[config.mk]
export PLATFORM = asap7
export DESIGN_NAME = tawas_div_sched
export DESIGN_NICKNAME = d
export VERILOG_FILES = /design/src/rtl/tawas_div_sched.sv
export SDC_FILE = /design/constraint.sdc
export NUM_CORES = 2
export LEC_CHECK = 0
export BUFFER_PORTS_ARGS = -buffer_cell BUFx2_ASAP7_75t_R
export CAP_MARGIN = 40
export CORE_MARGIN = 3
export CORE_UTILIZATION = 60
export CORNER = BC
export DETAILED_ROUTE_END_ITERATION = 7
export PLACE_DENSITY = 0.85
export SLEW_MARGIN = 20
export SYNTH_ARGS = -nofsm -noshare
export SYNTH_HDL_FRONTEND = slang
export SYNTH_SLANG_ARGS = --single-unit
[constraint.sdc]
# times in ps, capacitances in fF
create_clock -name clk -period 2330 [get_ports clk]
set_input_delay 116.5 -clock clk [delete_from_list [all_inputs] [get_ports clk]]
set_output_delay 116.5 -clock clk [all_outputs]
set_load 1 [all_outputs]
[src/rtl/tawas_div_sched.sv]
// tawas_div_sched: round-robin scheduler and shared radix-2^k restoring divider
// for the four Tawas threads; results wait in per-thread slots for their slice.
module tawas_div_sched #(
    parameter int BITS_PER_CYCLE = 1
) (
    input  logic        clk,
    input  logic        rst,
    input  logic [1:0]  slice_i,
    input  logic        req_vld_i,
    input  logic [1:0]  req_op_i,
    input  logic [2:0]  req_rd_i,
    input  logic [31:0] req_a_i,
    input  logic [31:0] req_b_i,
    input  logic        flush_i,
    output logic [3:0]  busy_o,
    output logic        req_drop_o,
    output logic        rc_vld_o,
    output logic [1:0]  rc_thread_o,
    output logic [2:0]  rc_sel_o,
    output logic [31:0] rc_o,
    output logic        rc_dz_o,
    output logic        rc_ovf_o
);
    localparam int ITERS = 32 / BITS_PER_CYCLE;
    typedef enum logic [1:0] {S_IDLE, S_PEND, S_RUN, S_DONE} slot_e;
    typedef enum logic [1:0] {E_IDLE, E_RUN, E_FIX} eng_e;

    slot_e       slot_q [4];
    logic [1:0]  op_q [4];
    logic [2:0]  rd_q [4];
    logic [31:0] a_q [4];
    logic [31:0] b_q [4];
    logic [31:0] res_q [4];
    logic [3:0]  dz_q, ovf_q;
    eng_e        eng_q;
    logic [1:0]  rr_q, own_q, eop_q;
    logic [5:0]  cnt_q;
    logic [31:0] q_q, d_q;
    logic [32:0] r_q;
    logic        sa_q, sb_q, edz_q, eovf_q;

    logic [3:0]  pend;
    logic        gnt_vld, dlv, acc, abort, g_sgn, g_dz, g_ovf;
    logic [1:0]  gnt_t;
    logic [31:0] g_a, g_b, q_d, qf, rf;
    logic [32:0] r_d;

    assign dlv   = slot_q[slice_i] == S_DONE && !flush_i;
    assign acc   = req_vld_i && !flush_i && (slot_q[slice_i] == S_IDLE || dlv);
    assign abort = flush_i && slice_i == own_q && eng_q != E_IDLE;
    assign qf    = (sa_q ^ sb_q) ? -q_q : q_q;
    assign rf    = sa_q ? -r_q[31:0] : r_q[31:0];

    always_comb begin
        for (int t = 0; t < 4; t++) begin
            pend[t]   = slot_q[t] == S_PEND && !(flush_i && slice_i == 2'(t));
            busy_o[t] = slot_q[t] != S_IDLE;
        end
        // Descending scan so rr+1 overrides: priority rr+1, rr+2, rr+3, rr.
        gnt_t = rr_q;
        for (int i = 4; i >= 1; i--)
            if (pend[rr_q + 2'(i)]) gnt_t = rr_q + 2'(i);
        gnt_vld = eng_q == E_IDLE && |pend;
        g_a   = a_q[gnt_t];
        g_b   = b_q[gnt_t];
        g_sgn = op_q[gnt_t][0];
        g_dz  = g_b == 32'd0;
        g_ovf = g_sgn && g_a == 32'h8000_0000 && g_b == 32'hFFFF_FFFF;
        q_d = q_q;
        r_d = r_q;
        for (int k = 0; k < BITS_PER_CYCLE; k++) begin
            r_d = {r_d[31:0], q_d[31]};
            q_d = {q_d[30:0], 1'b0};
            if (r_d >= {1'b0, d_q}) begin
                r_d     = r_d - {1'b0, d_q};
                q_d[0]  = 1'b1;
            end
        end
    end

    always_ff @(posedge clk or posedge rst) begin
        if (rst) begin
            for (int t = 0; t < 4; t++) begin
                slot_q[t] <= S_IDLE;
                op_q[t]   <= '0;
                rd_q[t]   <= '0;
                a_q[t]    <= '0;
                b_q[t]    <= '0;
                res_q[t]  <= '0;
            end
            dz_q        <= '0;
            ovf_q       <= '0;
            eng_q       <= E_IDLE;
            rr_q        <= '0;
            own_q       <= '0;
            eop_q       <= '0;
            cnt_q       <= '0;
            q_q         <= '0;
            d_q         <= '0;
            r_q         <= '0;
            sa_q        <= 1'b0;
            sb_q        <= 1'b0;
            edz_q       <= 1'b0;
            eovf_q      <= 1'b0;
            req_drop_o  <= 1'b0;
            rc_vld_o    <= 1'b0;
            rc_thread_o <= '0;
            rc_sel_o    <= '0;
            rc_o        <= '0;
            rc_dz_o     <= 1'b0;
            rc_ovf_o    <= 1'b0;
        end else begin
            req_drop_o <= req_vld_i && !flush_i && !acc;
            rc_vld_o   <= dlv;
            if (dlv) begin
                rc_thread_o     <= slice_i;
                rc_sel_o        <= rd_q[slice_i];
                rc_o            <= res_q[slice_i];
                rc_dz_o         <= dz_q[slice_i];
                rc_ovf_o        <= ovf_q[slice_i];
                slot_q[slice_i] <= S_IDLE;
            end
            if (acc) begin
                slot_q[slice_i] <= S_PEND;
                op_q[slice_i]   <= req_op_i;
                rd_q[slice_i]   <= req_rd_i;
                a_q[slice_i]    <= req_a_i;
                b_q[slice_i]    <= req_b_i;
            end
            if (flush_i) slot_q[slice_i] <= S_IDLE;
            if (eng_q == E_IDLE) begin
                if (gnt_vld) begin
                    rr_q          <= gnt_t;
                    own_q         <= gnt_t;
                    slot_q[gnt_t] <= S_RUN;
                    eop_q         <= op_q[gnt_t];
                    edz_q         <= g_dz;
                    eovf_q        <= g_ovf;
                    cnt_q         <= 6'(ITERS);
                    // Special cases preload the final q/r unsigned so FIXUP passes them through.
                    if (g_dz || g_ovf) begin
                        q_q   <= g_dz ? 32'hFFFF_FFFF : 32'h8000_0000;
                        r_q   <= g_dz ? {1'b0, g_a} : 33'd0;
                        sa_q  <= 1'b0;
                        sb_q  <= 1'b0;
                        eng_q <= E_FIX;
                    end else begin
                        q_q   <= (g_sgn && g_a[31]) ? -g_a : g_a;
                        d_q   <= (g_sgn && g_b[31]) ? -g_b : g_b;
                        r_q   <= '0;
                        sa_q  <= g_sgn && g_a[31];
                        sb_q  <= g_sgn && g_b[31];
                        eng_q <= E_RUN;
                    end
                end
            end else if (abort) begin
                eng_q <= E_IDLE;
            end else if (eng_q == E_RUN) begin
                q_q   <= q_d;
                r_q   <= r_d;
                cnt_q <= cnt_q - 6'd1;
                if (cnt_q == 6'd1) eng_q <= E_FIX;
            end else begin
                res_q[own_q]  <= eop_q[1] ? rf : qf;
                dz_q[own_q]   <= edz_q;
                ovf_q[own_q]  <= eovf_q;
                slot_q[own_q] <= S_DONE;
                eng_q         <= E_IDLE;
            end
        end
    end
endmodule

==> impl_metrics.tcl <==
set metrics [dict create \
    ir_drop_mv 2.50 \
    grt_use_m3_pct 22.7 \
    yosysTopAreaCellShare_pct 42.3 \
    power_density_nw_per_um2 5510 \
    max_freq_mhz 1220 \
    area_delta_synth_final_pct 8.64 \
    via_per_inst 8.33 \
    gp_congestion 0.616 \
    insertion_delay_ps 87 \
    netlist_area_um2 513 \
    wire_per_inst_um 2.72 \
    nets 4170 \
    hpwl_mm 8.63 \
    row_count 107 \
    drtAntennaViolNets 0 \
    finalMaxSlewViolations 0 \
    critical-path-max-stage-delay_ps 88 \
    drt_iter0_markers 966 \
    startpoint "slice_i[1]" \
    cp_data_required_time_ps 2389 \
    path_delay_family "simple AND/OR/NAND/NOR gates" \
    path_cells "BUFx2, INVx1, BUFx3, AND3x1, OR3x1, OA21x2, NAND2x1, BUFx3, AOI211x1, OR4x1, OR4x1, OR4x1, OA33x2, NAND2x2, OA21x2" \
    maxCapViolCount 0 \
    cts.sinks 572 \
    track_usage_pct 11.1 \
    cts-htree-levels 1 \
    grt_pass1_vias 30800 \
    hp-class "input port to async pin" \
    hold_buffers 0 \
    syn_area_per_cell_um2 0.143 \
    finalCriticalPeriod_ps 819 \
    yosys_most_used_dff "DFFASRHQNx1" \
    critPathMaxFanout 56 \
    ys_ff_latch 572 \
    hold_ws_ps 42.0 \
    core_area_um2 842 \
    finalWirelength_mm 11.9 \
    slowest_stage "NAND2x2" \
    busiest_layer "M2" \
    cp.buffers_inverters 4 \
    r2r-end "d_q[19]" \
    end_kind "register" \
    clk_pin_slew_ps 14 \
    die_w_um 35.2 \
    synthTopCellsByArea "DFFASRHQNx1 42%, OA21x2 8.7%, NAND2x1 7.5%, XNOR2x2 4.9%, AO21x1 4.1%" \
    grt_pass1_wl_mm 17.9 \
    worstRegToRegCells 12 \
    synth_common_cells "572 x DFFASRHQNx1, 442 x NAND2x1, 436 x OA21x2" \
    grt-ovfl-total 0 \
    startpoint_type "input port" \
    num_io_pins 120 \
    antennaDiodeCount 0 \
    drive_above_1_share_pct 32.8 \
    drc 0 \
    synth-seq-area-share_pct 42.3 \
    reg2reg_slack_ps 1567 \
    crit_top_cell "OR4x1" \
    async_flop_share_pct 100 \
    cts_tree "built" \
    ys_warn_count 1 \
    critical_path_cell_count 15 \
    cts-resized-gates 0 \
    cts.path.max_buffers 3 \
    fin_crit_sh_pct 35.1 \
    grtUsagem2_pct 26.4 \
    relSlewSlack_pct 0.466 \
    arrival_ps 878 \
    crit_end "d_q[19]" \
    cts_buffers 30 \
    status "finished, final reports clean" \
    cts_root_buf "BUFx8" \
    tightest_slew_ps 319 \
    portBuffers 119 \
    synth_top_area_cell "DFFASRHQNx1" \
    vias 36500 \
    final_hold_viol_count 0 \
    grt_setup_unrepaired "false" \
    leakage_uw 0.311 \
    initial_utilization_pct 60.9 \
    synthDistinctLibCells 48 \
    synth_most_common_cell "DFFASRHQNx1" \
    grt_max_degree 91 \
    path_class "input port to register" \
    setup_viol 0 \
    first_pass_iters 4 \
    synth_cells 3584 \
    postCtsSetupBuffers 0 \
    setup_tns_ps 0 \
    use_m4_pct 3.43 \
    reg2reg_from "own_q[1]" \
    die-area_um2 1240 \
    fp.dieH_um 35.2 \
    skew_ps 14.8 \
]
==> through the flow <==
| step | total power, uW | util, % | instances | cell area [um2] | setup slack, ps |
|---|---|---|---|---|---|
| after floorplan | 2560 | - | 4155 | 538 | 1111 |
| after global placement | 2750 | 63.7 | 4299 | 537 | 1503 |
| after detailed placement | 2780 | 64.6 | 4328 | 544 | 1493 |
| after CTS | 3050 | 66.1 | 4384 | 557 | 1567 |
| after global routing | 3150 | 66.1 | 4385 | 557 | 1514 |
| final | 3070 | 66.1 | 4385 | 557 | 1511 |
==> cell type report <==
| cell class | instances | area (um2) |
|---|---|---|
| clock buffer | 41 | 11.2 |
| clock inverter | 15 | 1.74 |
| fill | 4100 | 285 |
| inverter | 206 | 9.08 |
| multi-input combinational | 2540 | 267 |
| sequential | 572 | 217 |
| tap | 268 | 7.81 |
| tie | 572 | 25.0 |
| timing repair buffer | 171 | 18.3 |
==> sequential cells by signal, indices dropped and copies added, names as in the netlist, 3 cells and up <==
register  cells
cnt_q         6
slot_q        8
rc_sel_o      3
d_q          32
r_q          32
ovf_q         4
dz_q          4
rd_q         12
rc_o         32
b_q         128
op_q          8
a_q         128
res_q       128
q_q          32
==> power by group <==
group	switching [uW]	internal, uW	total [uW]
logic	938	1050	1990
registers	171	636	808
clock network	136	141	277
total	1240	1830	3070
==> cell usage in the layout, fill, tap and decap left out, types with 21 or more instances in the layout <==
| cell type | count |
|---|---|
| AOI21x1 | 156 |
| INVx1 | 203 |
| TIEHIx1 | 572 |
| AO32x1 | 21 |
| AO221x1 | 25 |
| BUFx2 | 120 |
| OA211x2 | 125 |
| BUFx16f | 41 |
| AND4x1 | 64 |
| AND3x1 | 142 |
| AO21x1 | 239 |
| XOR2x2 | 25 |
| OR3x1 | 107 |
| DFFASRHQNx1 | 572 |
| OAI21x1 | 43 |
| NAND2x1 | 442 |
| OA22x2 | 49 |
| XNOR2x2 | 156 |
| NOR2x1 | 68 |
| OR2x2 | 53 |
| AND2x2 | 228 |
| OA21x2 | 436 |
==> worst min path at each step <==
stage	from	slack [ps]	to
after global placement	sb_q	42	sb_q
final	rst	42	a_q[52]
after CTS	rst	37	a_q[52]
after floorplan	sb_q	40	sb_q
after global routing	rst	44	a_q[52]
after detailed placement	sb_q	43	sb_q
==> metal layers <==
layer,routed length [um],vias to the layer above
M3,5900,3142
M2,3800,20300
M5,296,14
M4,1930,243
M7,0,-
M1,-,12800
M6,14,0
==> logic make-up (layout without fill, tap and decap cells) <==
kind of cell    Yosys count  in the layout  share of synthesized area (%)
xor+xnor                181            181                           5.66
buf+inv                 471            433                           5.65
compound gates         1169           1169                           25.2
fa+ha+maj                16             16                          0.438
flops                   572            572                           42.3
simple gates           1174           1174                           20.7
other cells               1            572                        0.00853
Note: power is estimated with default switching activity, not from simulation.
